File: src/rtl/uart_tx_serializer.sv
// Purpose: serialises one byte per tx_dv into a UART frame (start, 8 data LSB-first, optional parity, 1-2 stop bits).
// Latency: start bit on the line the cycle after the accepting edge; tx_done pulses one cycle after the last stop bit.
// Backpressure: tx_dv is honoured only in IDLE; requests during a frame or CLEANUP are dropped, never queued.
module uart_tx_serializer #(
    parameter int CLKS_PER_BIT = 434,
    parameter int PARITY_EN    = 0,
    parameter int PARITY_ODD   = 0,
    parameter int STOP_BITS    = 1
) (
    input  logic       clk,
    input  logic       reset,
    input  logic       tx_dv,
    input  logic [7:0] tx_byte,
    output logic       tx_serial,
    output logic       tx_active,
    output logic       tx_done
);

    localparam int            CW       = $clog2(CLKS_PER_BIT) + 1;
    localparam logic [CW-1:0] LAST_CLK = CW'(CLKS_PER_BIT - 1);
    localparam logic          LAST_STP = 1'(STOP_BITS - 1);

    typedef enum logic [2:0] {
        S_IDLE,
        S_START,
        S_DATA,
        S_PARITY,
        S_STOP,
        S_CLEANUP
    } state_e;

    state_e        state_q, state_d;
    logic [CW-1:0] clk_cnt_q, clk_cnt_d;
    logic [2:0]    bit_idx_q, bit_idx_d;
    logic          stop_idx_q, stop_idx_d;
    logic [7:0]    byte_q, byte_d;
    logic          serial_q, serial_d;
    logic          active_q, active_d;
    logic          done_q, done_d;

    logic          bit_end;
    logic          parity_bit;
    logic [2:0]    bit_idx_nxt;

    assign bit_end     = (clk_cnt_q == LAST_CLK);
    assign parity_bit  = (^byte_q) ^ (PARITY_ODD != 0);
    assign bit_idx_nxt = bit_idx_q + 3'd1;

    // Next-state logic; line/active/done are computed for the coming cycle so they leave as flops.
    always_comb begin
        state_d    = state_q;
        clk_cnt_d  = clk_cnt_q;
        bit_idx_d  = bit_idx_q;
        stop_idx_d = stop_idx_q;
        byte_d     = byte_q;
        serial_d   = 1'b1;
        active_d   = 1'b0;
        done_d     = 1'b0;

        unique case (state_q)
            S_IDLE: begin
                if (tx_dv) begin
                    byte_d    = tx_byte;
                    clk_cnt_d = '0;
                    state_d   = S_START;
                    serial_d  = 1'b0;
                    active_d  = 1'b1;
                end
            end
            S_START: begin
                active_d = 1'b1;
                serial_d = 1'b0;
                if (bit_end) begin
                    clk_cnt_d = '0;
                    bit_idx_d = 3'd0;
                    state_d   = S_DATA;
                    serial_d  = byte_q[0];
                end else begin
                    clk_cnt_d = clk_cnt_q + 1'b1;
                end
            end
            S_DATA: begin
                active_d = 1'b1;
                serial_d = byte_q[bit_idx_q];
                if (bit_end) begin
                    clk_cnt_d = '0;
                    bit_idx_d = bit_idx_nxt;
                    if (bit_idx_q == 3'd7) begin
                        stop_idx_d = 1'b0;
                        if (PARITY_EN != 0) begin
                            state_d  = S_PARITY;
                            serial_d = parity_bit;
                        end else begin
                            state_d  = S_STOP;
                            serial_d = 1'b1;
                        end
                    end else begin
                        serial_d = byte_q[bit_idx_nxt];
                    end
                end else begin
                    clk_cnt_d = clk_cnt_q + 1'b1;
                end
            end
            S_PARITY: begin
                active_d = 1'b1;
                serial_d = parity_bit;
                if (bit_end) begin
                    clk_cnt_d  = '0;
                    stop_idx_d = 1'b0;
                    state_d    = S_STOP;
                    serial_d   = 1'b1;
                end else begin
                    clk_cnt_d = clk_cnt_q + 1'b1;
                end
            end
            S_STOP: begin
                active_d = 1'b1;
                if (bit_end) begin
                    clk_cnt_d = '0;
                    if (stop_idx_q == LAST_STP) begin
                        state_d  = S_CLEANUP;
                        active_d = 1'b0;
                        done_d   = 1'b1;
                    end else begin
                        stop_idx_d = stop_idx_q + 1'b1;
                    end
                end else begin
                    clk_cnt_d = clk_cnt_q + 1'b1;
                end
            end
            S_CLEANUP: begin
                state_d = S_IDLE;
            end
            default: begin
                state_d = S_IDLE;
            end
        endcase
    end

    // State and output registers; reset forces the line idle-high immediately.
    always_ff @(posedge clk or posedge reset) begin
        if (reset) begin
            state_q    <= S_IDLE;
            clk_cnt_q  <= '0;
            bit_idx_q  <= 3'd0;
            stop_idx_q <= 1'b0;
            byte_q     <= 8'h00;
            serial_q   <= 1'b1;
            active_q   <= 1'b0;
            done_q     <= 1'b0;
        end else begin
            state_q    <= state_d;
            clk_cnt_q  <= clk_cnt_d;
            bit_idx_q  <= bit_idx_d;
            stop_idx_q <= stop_idx_d;
            byte_q     <= byte_d;
            serial_q   <= serial_d;
            active_q   <= active_d;
            done_q     <= done_d;
        end
    end

    assign tx_serial = serial_q;
    assign tx_active = active_q;
    assign tx_done   = done_q;

endmodule

File: config.mk
export PLATFORM = ihp-sg13g2
export DESIGN_NAME = uart_tx_serializer
export DESIGN_NICKNAME = d
export VERILOG_FILES = /design/src/rtl/uart_tx_serializer.sv
export SDC_FILE = /design/constraint.sdc
export NUM_CORES = 1
export LEC_CHECK = 0
export BUFFER_PORTS_ARGS = -buffer_cell sg13g2_buf_2
export CAP_MARGIN = 20
export CORE_MARGIN = 20
export CORE_UTILIZATION = 40
export DETAILED_ROUTE_END_ITERATION = 10
export GPL_ROUTABILITY_DRIVEN = 0
export MAX_ROUTING_LAYER = Metal4
export REMOVE_ABC_BUFFERS = 1
export SLEW_MARGIN = 20
export SYNTH_ARGS = -nofsm -noshare
export SYNTH_HDL_FRONTEND = slang
export SYNTH_SLANG_ARGS = --single-unit
File: constraint.sdc
create_clock -name clk -period 2.2 [get_ports clk]
set_clock_uncertainty 0.2 [all_clocks]
set_input_delay 0.44 -clock clk [delete_from_list [all_inputs] [get_ports clk]]
set_output_delay 0.44 -clock clk [all_outputs]
set_load 0.01 [all_outputs]
# --- Yosys cells after proc, flatten, opt, wreduce, memory -nomap -nowiden ---
# Index checks and enable logic that the tools add are counted.
totals:
  register_bits: 28
  latch_bits: 0
  mem_bits_rw: 0
  rom_bits: 0
  in_bits: 11
  out_inout_bits: 3
  elab_cells: 75
  memories: 0
op_classes:
  add_sub_neg: 3
  mul: 0
  div: 0
  magnitude_cmp: 2
  eq_ne: 13
  shift: 0
  muxes: 37
  bitwise_logic: 0
  n_reduce_logical: 12
ops:
  columns: ["operator", "count"]
  rows:
  - ["3-bit 2-to-1 mux", 9]
  - ["10-bit 2-to-1 mux", 2]
  - ["10-bit one-hot mux with 2 select lines", 1]
  - ["1-bit 2-to-1 mux", 18]
  - ["3-bit one-hot mux with 5 select lines", 1]
  - ["2-bit inequality test, second input constant", 7]
  - ["10-bit by 1-bit adder with 10-bit output, second input constant", 1]
  - ["10-bit by 9-bit equality test with 1-bit output, second input constant", 1]
  - ["3-bit by 4-bit < comparator with 1-bit output, second input constant", 2]
  - ["8-bit XOR reduction", 1]
  - ["7-bit AND reduction", 1]
  - ["1-bit binary-select mux with 3-bit select", 2]
  - ["3-bit by 2-bit equality test with 1-bit output, second input constant", 2]
  - ["3-bit equality test, second input constant", 2]
  - ["1-bit one-hot mux with 3 select lines", 2]
  - ["3-bit one-hot mux with 2 select lines", 1]
  - ["5-bit AND reduction", 1]
  - ["1-bit one-hot mux with 4 select lines", 1]
  - ["2-bit AND reduction", 2]
  - ["2-bit nonzero test", 2]
  - ["4-bit OR reduction", 1]
  - ["3-bit by 1-bit adder with 3-bit output, second input constant", 1]
  - ["3-bit by 1-bit equality test with 1-bit output, second input constant", 1]
  - ["3-bit zero test", 1]
  - ["other kinds (4)", 4]

# --- Depth between registers and ports, before layout ---
# Gate-level depths: netlist of the first run.
depth:
  ltp_word: 6
  depth_mapped: 7
  depth_no_buf: 5

# --- Worst setup path before layout of the first run ---
# Ideal clock, no wire load.
synth_timing:
  path_kind: "input to register"
  from: "in tx_dv"
  to: "reg clk_cnt_q[6]"
  setup_ps: 121
  arrival_time_ps: 1006
  required_ps: 1879
  path_slack_ps: 873
  cell_stages: 6
  path_buffers: 1
  cell_sequence: "or4_1 > and3_1 > buf_2 > nand4_1 > xor2_1 > nor2_1"
synth_via:
  elab_chain_cells: 2
synth_rtl:
  columns: ["item", "line_no", "source"]
  rows:
  - ["start: declaration", "12", "input logic tx_dv,"]
  - ["2-bit inequality test (no source line)", null, null]
  - ["2-bit AND reduction (no source line)", null, null]
  - ["end signal: assignment", "153", "clk_cnt_q <= clk_cnt_d;"]
  - ["end: declaration", "33", "logic [CW-1:0] clk_cnt_q, clk_cnt_d;"]
# Every way passes these cells.
# A chain may end at the register's enable or synchronous reset.

# --- Worst setup path in the final report of the first run ---
layout_timing:
  from: "reg clk_cnt_q[1]"
  to: "reg bit_idx_q[1]"
layout_via:
  elab_chain_cells: 3
  elab_cells_between_ends: 4
layout_rtl:
  columns: ["item", "line_no", "source"]
  rows:
  - ["10-bit by 9-bit equality test with 1-bit output (*)", "45", "assign bit_end = (clk_cnt_q == LAST_CLK);"]
  - ["2-bit inequality test (no source line)", null, null]
  - ["3-bit AND reduction (no source line) (*)", null, null]
  - ["end signal: assignment", "154", "bit_idx_q <= bit_idx_d;"]
  - ["end: declaration", "34", "logic [2:0] bit_idx_q, bit_idx_d;"]
# Every way passes the cells marked *; elsewhere a longest branch is shown, timed or not.

==> results of run 1 <==
==> sequential cells by signal, indices dropped and copies added, names as in the netlist <==
register,count
state_q,3
tx_active,1
byte_q,8
clk_cnt_q,10
tx_serial,1
bit_idx_q,3
tx_done,1
==> area by class of cell <==
cell class	count	area (um2)	share of cell area, %
timing repair buffer	25	205	6.88
inverter	9	49.0	1.64
clock inverter	1	5.44	0.183
clock buffer	5	72.6	2.43
multi-input combinational	124	1330	44.5
sequential	27	1320	44.4
==> how the worst max path moves through the flow <==
stage / startpoint / endpoint / slack (ns) / cells after the start
final: clk_cnt_q[1] / bit_idx_q[1] / 0.64 / 6
after global routing: clk_cnt_q[1] / bit_idx_q[2] / 0.51 / 6
after CTS: clk_cnt_q[1] / bit_idx_q[2] / 0.65 / 6
after detailed placement: tx_dv / clk_cnt_q[6] / 0.62 / 7
after global placement: tx_dv / clk_cnt_q[6] / 0.67 / 7
after floorplan: clk_cnt_q[1] / clk_cnt_q[1] / 0.79 / 5
==> cell families (layout without fill, tap and decap cells) <==
| kind of cell | Yosys count | in the layout | share of synthesized area (%) |
|---|---|---|---|
| simple gates | 69 | 69 | 21.7 |
| compound gates | 27 | 27 | 9.15 |
| flops | 27 | 27 | 46.4 |
| buf+inv | 18 | 40 | 7.13 |
| xor+xnor | 17 | 17 | 8.65 |
| mux | 11 | 11 | 7.00 |
==> layer usage <==
| metal | part of all wire (%) | up-vias | global-route usage, % |
|---|---|---|---|
| Metal3 | 44 | 10 | 6.69 |
| Metal2 | 54 | 505 | 9.99 |
| Metal4 | 1.8 | 0 | 0.0602 |
| Metal5 | 0 | - | - |
| Metal1 | - | 638 | - |
==> cell usage in the layout, fill, tap and decap left out, drive strengths merged, types with 2 or more instances in the layout <==
| cell | synthesis | routed |
|---|---|---|
| buf | 9 | 30 |
| mux2 | 11 | 11 |
| nand2 | 14 | 14 |
| nor2b | 5 | 5 |
| nand4 | 3 | 3 |
| nor4 | 5 | 5 |
| nor2 | 20 | 20 |
| nand3 | 4 | 4 |
| dfrbpq | 27 | 27 |
| and2 | 5 | 5 |
| a22oi | 5 | 5 |
| xnor2 | 9 | 9 |
| nor3 | 4 | 4 |
| nand2b | 4 | 4 |
| xor2 | 8 | 8 |
| o21ai | 16 | 16 |
| a21o | 2 | 2 |
| and3 | 3 | 3 |
| a21oi | 4 | 4 |
| inv | 9 | 10 |
==> per-stage QoR <==
step	area, um2	util (%)
floorplan	2700	-
global route	2980	44.7
detailed placement	2900	43.5
finish	2980	44.7
CTS	2980	44.7
global placement	2900	43.5
==> power breakdown <==
| group | internal [W] | switching (W) | total [W] |
|---|---|---|---|
| Clock | 0.0000855 | 0.000103 | 0.000189 |
| Sequential | 0.000643 | 0 | 0.000643 |
| Combinational | 0.00000530 | 0.00000834 | 0.0000137 |
==> flow_summary.ini, run 1 <==
[detailed_routing]
drc = 0
route.metal3.wl_um = 1910
avgRoutedWirePerCell_um = 22.5
routed_wl_um = 4300
wl_metal4_um = 77
dr.pass1.iters = 4
wl_metal2_um = 2310
ant_nets = 0
dr_total_vias = 1153
drt_iter0_drc = 86
via_per_inst = 6.04

[cells_and_area]
syn_to_final_growth_pct = 4.52
fillers = 423
antenna_cells = 0
drive_gt1_share_pct = 11.5
fin_nets = 203
fin_cells = 191

[worst_hold_path]
hold_class = register to register
hold_end = byte_q[7]
worstHoldStart = byte_q[7]
holdPathStages = 1

[setup_path]
rrSetupSlack_ns = 0.64
cp_cell_sequence = nor4_2 > nand4_1 > buf_1 > nand2b_2 > o21ai_1 > o21ai_1
rr_startpoint = clk_cnt_q[1]
timing.rr.end = bit_idx_q[1]
slowest_stage = nand4_1
critical-path-top-delay-family = simple AND/OR/NAND/NOR gates
crit_fanout = 7
worstPathRequired_ns = 2.08
critical_path_class = register to register
cp_common_cell = o21ai_1
arrival_ns = 1.44
crit_path_end_kind = register
r2r_cells = 6
crit_buf_inv = 1
cp-start-kind = register
cpPeakStageDelay_ns = 0.34

[logic_synthesis]
ys_seq_elements = 27
netlist_area_um2 = 2850
synth_warnings = 1
yosysSeqAreaShare_pct = 46.4
synthCells = 169
yosysUniqueCellTypes = 28
synthFlopType = dfrbpq_1
synth_commonest_cells = dfrbpq_1, nor2_1, o21ai_1, nand2_1, mux2_1
syn_area_per_cell_um2 = 16.9
yosysMostFrequentCell = dfrbpq_1
yosys-top-cells-area = dfrbpq_1, mux2_1, o21ai_1, nor2_1, xnor2_1
yosysTopAreaCellShare_pct = 46.4
yosysTopAreaCell = dfrbpq_1

[sta]
period_needed_ns = 1.56
drv_fanout = 0
rsz0062_at_grt = false
max_slew_margin_pct = 86.2
setup_viol = 0
drv_slew = 0
final_hold_viol_count = 0
worst_slack_ns = 0.645
tns_ns = 0
fin_crit_sh_pct = 70.7
fmax_mhz = 643
whs_ns = 0.146
worst_pin_slew_ns = 0.346

[cts]
cts_tree = done
clock_latency_ns = 0.20
max-clock-path-buffers = 2
cts_setup_buffers = 0
cts.htree.levels = 2
cts-resized-gates = 0
cts_root_buf = buf_4
hold_buffers = 0
cts.clk_slew.worst_paths_ns = 0.05
cts-buffers-inserted = 5
clock_sinks = 27

[global_route]
overflow = 0
grt_pass1_wl_um = 7110
grt_pass1_vias = 1220
grt_max_degree = 9
grt_antenna_before_repair = 0
grt_usage_pct = 5.69

[flow_run]
maxCapViolCount = 0

[placed_design]
dp_hpwl_um = 3310
place_inst = 185
pre_cts_ws_ns = 0.621
io_buffers = 13

[floorplan]
dieHeight_um = 124
initial_core_util_pct = 42.8
tap-cell-count = 0
io_pins = 14
core_um2 = 6670
die_w_um = 124
die_area_um2 = 15500
num_rows = 21

[run_status]
status = finished, final reports clean

[power_and_ir_drop]
fin_total_pwr_w = 0.000845
leakage_nw = 237
cellPowerDensity_nw_per_um2 = 283
peakVddDrop_uv = 1470
No activity file was read; power rests on OpenSTA's default activity.
==> run 2: changes to the inputs <==
--- a/config.mk
+++ b/config.mk
@@ -5,6 +5,7 @@
 export SDC_FILE = /design/constraint.sdc
 export NUM_CORES = 1
 export LEC_CHECK = 0
+export ABC_AREA = 1
 export BUFFER_PORTS_ARGS = -buffer_cell sg13g2_buf_2
 export CAP_MARGIN = 20
 export CORE_MARGIN = 20
==> constraint.sdc (replaced) <==
create_clock -name clk -period 1.32 [get_ports clk]
set_clock_uncertainty 0.2 [all_clocks]
set_input_delay 0.264 -clock clk [delete_from_list [all_inputs] [get_ports clk]]
set_output_delay 0.264 -clock clk [all_outputs]
set_load 0.01 [all_outputs]
==> flow_summary.ini, run 2 <==
[cells_and_area]
top_register = clk_cnt_q
fin_nets = 263
layout_commonest_cell = nand2_1
syn_to_final_growth_pct = 12.7
reg_top3 = clk_cnt_q (10), byte_q (8)
largest_register_ffs = 10
antenna_cells = 0
drive_gt1_share_pct = 16.7
fin_cells = 251
final_cell_mix = nand2_1, nor2_1, inv_1

[sta]
drv_fanout = 0
fmax_mhz = 809
worst_pin_slew_ns = 0.241
final_hold_viol_count = 0
setup_viol = 0
whs_ns = 0.0257
period_needed_ns = 1.24
fin_crit_sh_pct = 93.7
drv_slew = 0
max_slew_margin_pct = 90.4

[logic_synthesis]
synth_warnings = 1
synthFlopType = dfrbpq_1
yosysTopAreaCellShare_pct = 45.0
synthCells = 211
yosys-top-cells-area = dfrbpq_1, nand2_1, nor2_1, inv_1, nand3_1
ys_seq_elements = 27
yosysSeqAreaShare_pct = 45.0
yosysMostFrequentCell = nand2_1
yosysTopAreaCell = dfrbpq_1
syn_area_per_cell_um2 = 13.9
yosysUniqueCellTypes = 24
synth_commonest_cells = nand2_1, nor2_1, dfrbpq_1, inv_1
netlist_area_um2 = 2940

[global_route]
grt_pass1_wl_um = 7830
grt_max_degree = 9
grt_antenna_before_repair = 0
grt_pass1_vias = 1429
grt_usage_pct = 6.11
overflow = 0

[detailed_routing]
ant_nets = 0
routed_wl_um = 4880
avgRoutedWirePerCell_um = 19.4
route.metal3.wl_um = 2280
dr.pass1.iters = 4
drt_iter0_drc = 60
dr_total_vias = 1445
wl_metal2_um = 2480
drc = 0
via_per_inst = 5.76
wl_metal4_um = 124

[floorplan]
die_area_um2 = 15800
dieHeight_um = 126
core_um2 = 6780
tap-cell-count = 0
die_w_um = 126
io_pins = 14
initial_core_util_pct = 43.3
num_rows = 21

[cts]
cts-buffers-inserted = 5
clock_latency_ns = 0.20
hold_buffers = 0
cts_tree = done
max-clock-path-buffers = 2
cts_root_buf = buf_4
cts.htree.levels = 2
clock_sinks = 27
cts.clk_slew.worst_paths_ns = 0.05

[setup_path]
cp-start-kind = register
crit_fanout = 6
rrSetupSlack_ns = 0.08
arrival_ns = 1.11
worstPathRequired_ns = 1.19
crit_buf_inv = 1
cp_cell_sequence = buf_2 > nand2_1 > nand3b_1 > nor2_1 > nor2_1 > nand2_2 > nand2_2 > o21ai_1
critical-path-top-delay-family = simple AND/OR/NAND/NOR gates
cpPeakStageDelay_ns = 0.20
crit_path_end_kind = register
slowest_stage = dfrbpq_1
cp-startpoint = clk_cnt_q[0]
rr_startpoint = clk_cnt_q[0]
timing.rr.end = state_q[2]
critical_path_class = register to register
r2r_cells = 8

[worst_hold_path]
holdPathStages = 3
hold_class = input port to register
hold_end = byte_q[7]
worstHoldStart = tx_byte[7]

[placed_design]
place_inst = 238
io_buffers = 13
dp_hpwl_um = 3720

[power_and_ir_drop]
cellPowerDensity_nw_per_um2 = 456
peakVddDrop_uv = 6140
fin_total_pwr_w = 0.00151
leakage_nw = 228

[flow_run]
maxCapViolCount = 0

[run_status]
status = finished, final reports clean
==> run 2: changes by cell type after synthesis, moves of 4 or more <==
| cell | previous run | this run |
|---|---|---|
| xor2_1 | 8 | 3 |
| a22oi_1 | 5 | 0 |
| nor3_1 | 4 | 8 |
| inv_1 | 9 | 24 |
| nand3_1 | 4 | 13 |
| a21oi_1 | 4 | 8 |
| and2_1 | 5 | 0 |
| nor2_1 | 18 | 31 |
| mux2_1 | 11 | 3 |
| nand2_1 | 14 | 44 |
==> run 2: final cells by class <==
| class | instances | area, um2 |
|---|---|---|
| clock buffers | 5 | 72.6 |
| multi-input cells | 156 | 1450 |
| inverters | 24 | 132 |
| clock inverters | 1 | 5.44 |
| flip-flops and latches | 27 | 1330 |
| repair buffers | 38 | 323 |
| fillers | 420 | 3470 |
==> run 2: metal layers <==
metal   global-route usage [%]  vias to the layer above  share of wire, %
Metal5                       -                        -                 0
Metal4                       0                        0               2.5
Metal3                    7.30                       27                47
Metal2                    10.7                      641                51
Metal1                       -                      777                 -
==> run 2: repair_timing <==
item | 4_1_cts | 5_1_grt
endpoints found under the setup margin | 0 | 24
gates resized for setup | 0 | 13
setup buffers | 0 | 7
==> run 2: worst register-to-register path, stage by stage, from the launching register on <==
cell	delay, ns
dfrbpq_1	0.20
buf_2	0.11
nand2_1	0.05
nand3b_1	0.11
nor2_1	0.09
nor2_1	0.11
nand2_2	0.08
nand2_2	0.07
o21ai_1	0.10
==> run 2: worst max path at each step <==
stage,endpoint,slack [ns],depth (start not counted)
2_1_floorplan,byte_q[1],-0.10,4
3_3_place_gp,state_q[2],0.03,8
3_5_place_dp,byte_q[5],0.04,5
4_1_cts,state_q[2],0.005,8
5_1_grt,clk_cnt_q[3],-0.03,8
6_report,state_q[2],0.08,8
==> run 2: where the power goes <==
group | switching [W] | internal, W | total, W
clock | 0.000167 | 0.000142 | 0.000310
combinational | 0.0000465 | 0.0000446 | 0.0000912
sequential | 0.0000120 | 0.00110 | 0.00111
total | 0.000226 | 0.00128 | 0.00151
==> run 2: stage by stage <==
step	util (%)	cell area (um2)	worst slack, ns	setup TNS [ns]
after CTS	47.4	3210	0.00528	0
after global routing	48.8	3310	-0.0266	-0.0870
after global placement	46.2	3140	0.0281	0
after floorplan	-	2870	-0.100	-0.453
after detailed placement	46.2	3140	0.0395	0
final	48.8	3310	0.0837	0
==> run 2: cell families (layout without fill, tap and decap cells) <==
group / after synthesis / in the layout / share of synthesized area, %
multiplexers: 3 / 3 / 1.85
AO/OA/AOI/OAI: 21 / 21 / 6.49
buffers and inverters: 28 / 68 / 6.86
XOR/XNOR: 11 / 11 / 5.44
AND/OR/NAND/NOR: 121 / 121 / 34.3
flip-flops: 27 / 27 / 45.0
==> run 3: changes to the inputs <==
--- a/config.mk
+++ b/config.mk
@@ -5,7 +5,6 @@
 export SDC_FILE = /design/constraint.sdc
 export NUM_CORES = 1
 export LEC_CHECK = 0
-export ABC_AREA = 1
 export BUFFER_PORTS_ARGS = -buffer_cell sg13g2_buf_2
 export CAP_MARGIN = 20
 export CORE_MARGIN = 20
==> flow_summary.ini, run 3 (synthesis results as in run 1) <==
[run_status]
status = finished, final reports clean

[detailed_routing]
via_per_inst = 6.03
routed_wl_um = 4510
drt_iter0_drc = 70
avgRoutedWirePerCell_um = 21.9
dr.pass1.iters = 4
ant_nets = 0
drc = 0
dr_total_vias = 1243

[setup_path]
crit_fanout = 6
r2r_cells = 7
crit_path_end_kind = register
arrival_ns = 1.19
rrSetupSlack_ns = 0.01
slowest_stage = dfrbpq_1
worstPathRequired_ns = 1.20
rr_startpoint = clk_cnt_q[5]
timing.rr.end = tx_serial
cp-start-kind = register
cp_common_cell = buf_1
cpPeakStageDelay_ns = 0.20
critical_path_class = register to register
cp_cell_sequence = and2_2 > nand4_1 > buf_4 > buf_1 > buf_1 > nor4_2 > nor4_1

[sta]
setup_viol = 0
worst_pin_slew_ns = 0.185
whs_ns = 0.0378
max_slew_margin_pct = 92.6
final_hold_viol_count = 0
worst_slack_ns = 0.00968
fmax_mhz = 763
fin_crit_sh_pct = 99.3
drv_fanout = 0
drv_slew = 0
tns_ns = 0
period_needed_ns = 1.31

[floorplan]
die_w_um = 124
initial_core_util_pct = 42.8
io_pins = 14
die_area_um2 = 15500
tap-cell-count = 0
core_um2 = 6670
dieHeight_um = 124
num_rows = 21

[cells_and_area]
drive_gt1_share_pct = 18.9
fin_nets = 218
layout_commonest_cell = dfrbpq_1
top_register = clk_cnt_q
final_cell_mix = dfrbpq_1, buf_1, buf_2
largest_register_ffs = 10
utilization_pct = 47.5
reg_top3 = clk_cnt_q (10), byte_q (8)
antenna_cells = 0
fillers = 390
fin_cells = 206
syn_to_final_growth_pct = 10.9

[cts]
cts_root_buf = buf_4
cts.htree.levels = 2
cts_tree = done
clock_latency_ns = 0.20
clock_sinks = 27
hold_buffers = 0
cts.clk_slew.worst_paths_ns = 0.05
cts-buffers-inserted = 5
max-clock-path-buffers = 2

[power_and_ir_drop]
peakVddDrop_uv = 3690
leakage_nw = 235
cellPowerDensity_nw_per_um2 = 448

[placed_design]
place_inst = 198
io_buffers = 13
dp_hpwl_um = 3390
pre_cts_ws_ns = 0.0276

[global_route]
overflow = 0
grt_max_degree = 9
grt_pass1_wl_um = 7210
grt_antenna_before_repair = 0
grt_usage_pct = 5.68
grt_pass1_vias = 1249

[flow_run]
maxCapViolCount = 0

[worst_hold_path]
holdPathStages = 3
hold_end = byte_q[4]
worstHoldStart = tx_byte[4]
hold_class = input port to register
==> run 3: layout make-up <==
cell class | count | area [um2] | area share (%)
clock buffers | 5 | 72.6 | 2.29
clock inverters | 1 | 5.44 | 0.172
inverters | 9 | 49.0 | 1.55
multi-input cells | 124 | 1340 | 42.4
flip-flops and latches | 27 | 1330 | 42.1
repair buffers | 40 | 363 | 11.5
==> run 3: critical path, delay by kind of cell (launching register included) <==
kind,cells,cell delay (ns)
AND/OR/NAND/NOR,4,0.50
flip-flops,1,0.20
buffers and inverters,3,0.31
==> run 3: through the flow <==
stage | power, W | instance area, um2
floorplan | 0.00109 | 2700
global placement | 0.00111 | 3040
detailed placement | 0.00111 | 3040
CTS | 0.00143 | 3120
global route | 0.00145 | 3160
finish | 0.00142 | 3160
==> run 3: repair_timing <==
action                     CTS  global route
setup buffers                0             2
setup endpoints to repair    0             7
gates resized for setup      0            12
==> run 3: how the worst max path moves through the flow <==
stage	endpoint	startpoint	slack [ns]
6_report	tx_serial	clk_cnt_q[5]	0.01
5_1_grt	tx_serial	clk_cnt_q[1]	-0.06
4_1_cts	bit_idx_q[2]	clk_cnt_q[4]	0.001
3_5_place_dp	clk_cnt_q[2]	tx_dv	0.03
3_3_place_gp	clk_cnt_q[2]	tx_dv	0.05
2_1_floorplan	clk_cnt_q[1]	clk_cnt_q[1]	-0.09
==> run 3: power by group <==
| group | switching, W | internal (W) |
|---|---|---|
| clock network | 0.000175 | 0.000143 |
| registers | 0 | 0.00107 |
| logic | 0.0000140 | 0.0000139 |
| total | 0.000189 | 0.00123 |
==> run 3: layer usage <==
metal	vias to the layer above	GRT usage (%)	routed length (um)
Metal1	666	-	-
Metal2	541	10.3	2370
Metal3	36	6.49	1960
Metal4	0	0	176
Metal5	-	-	0
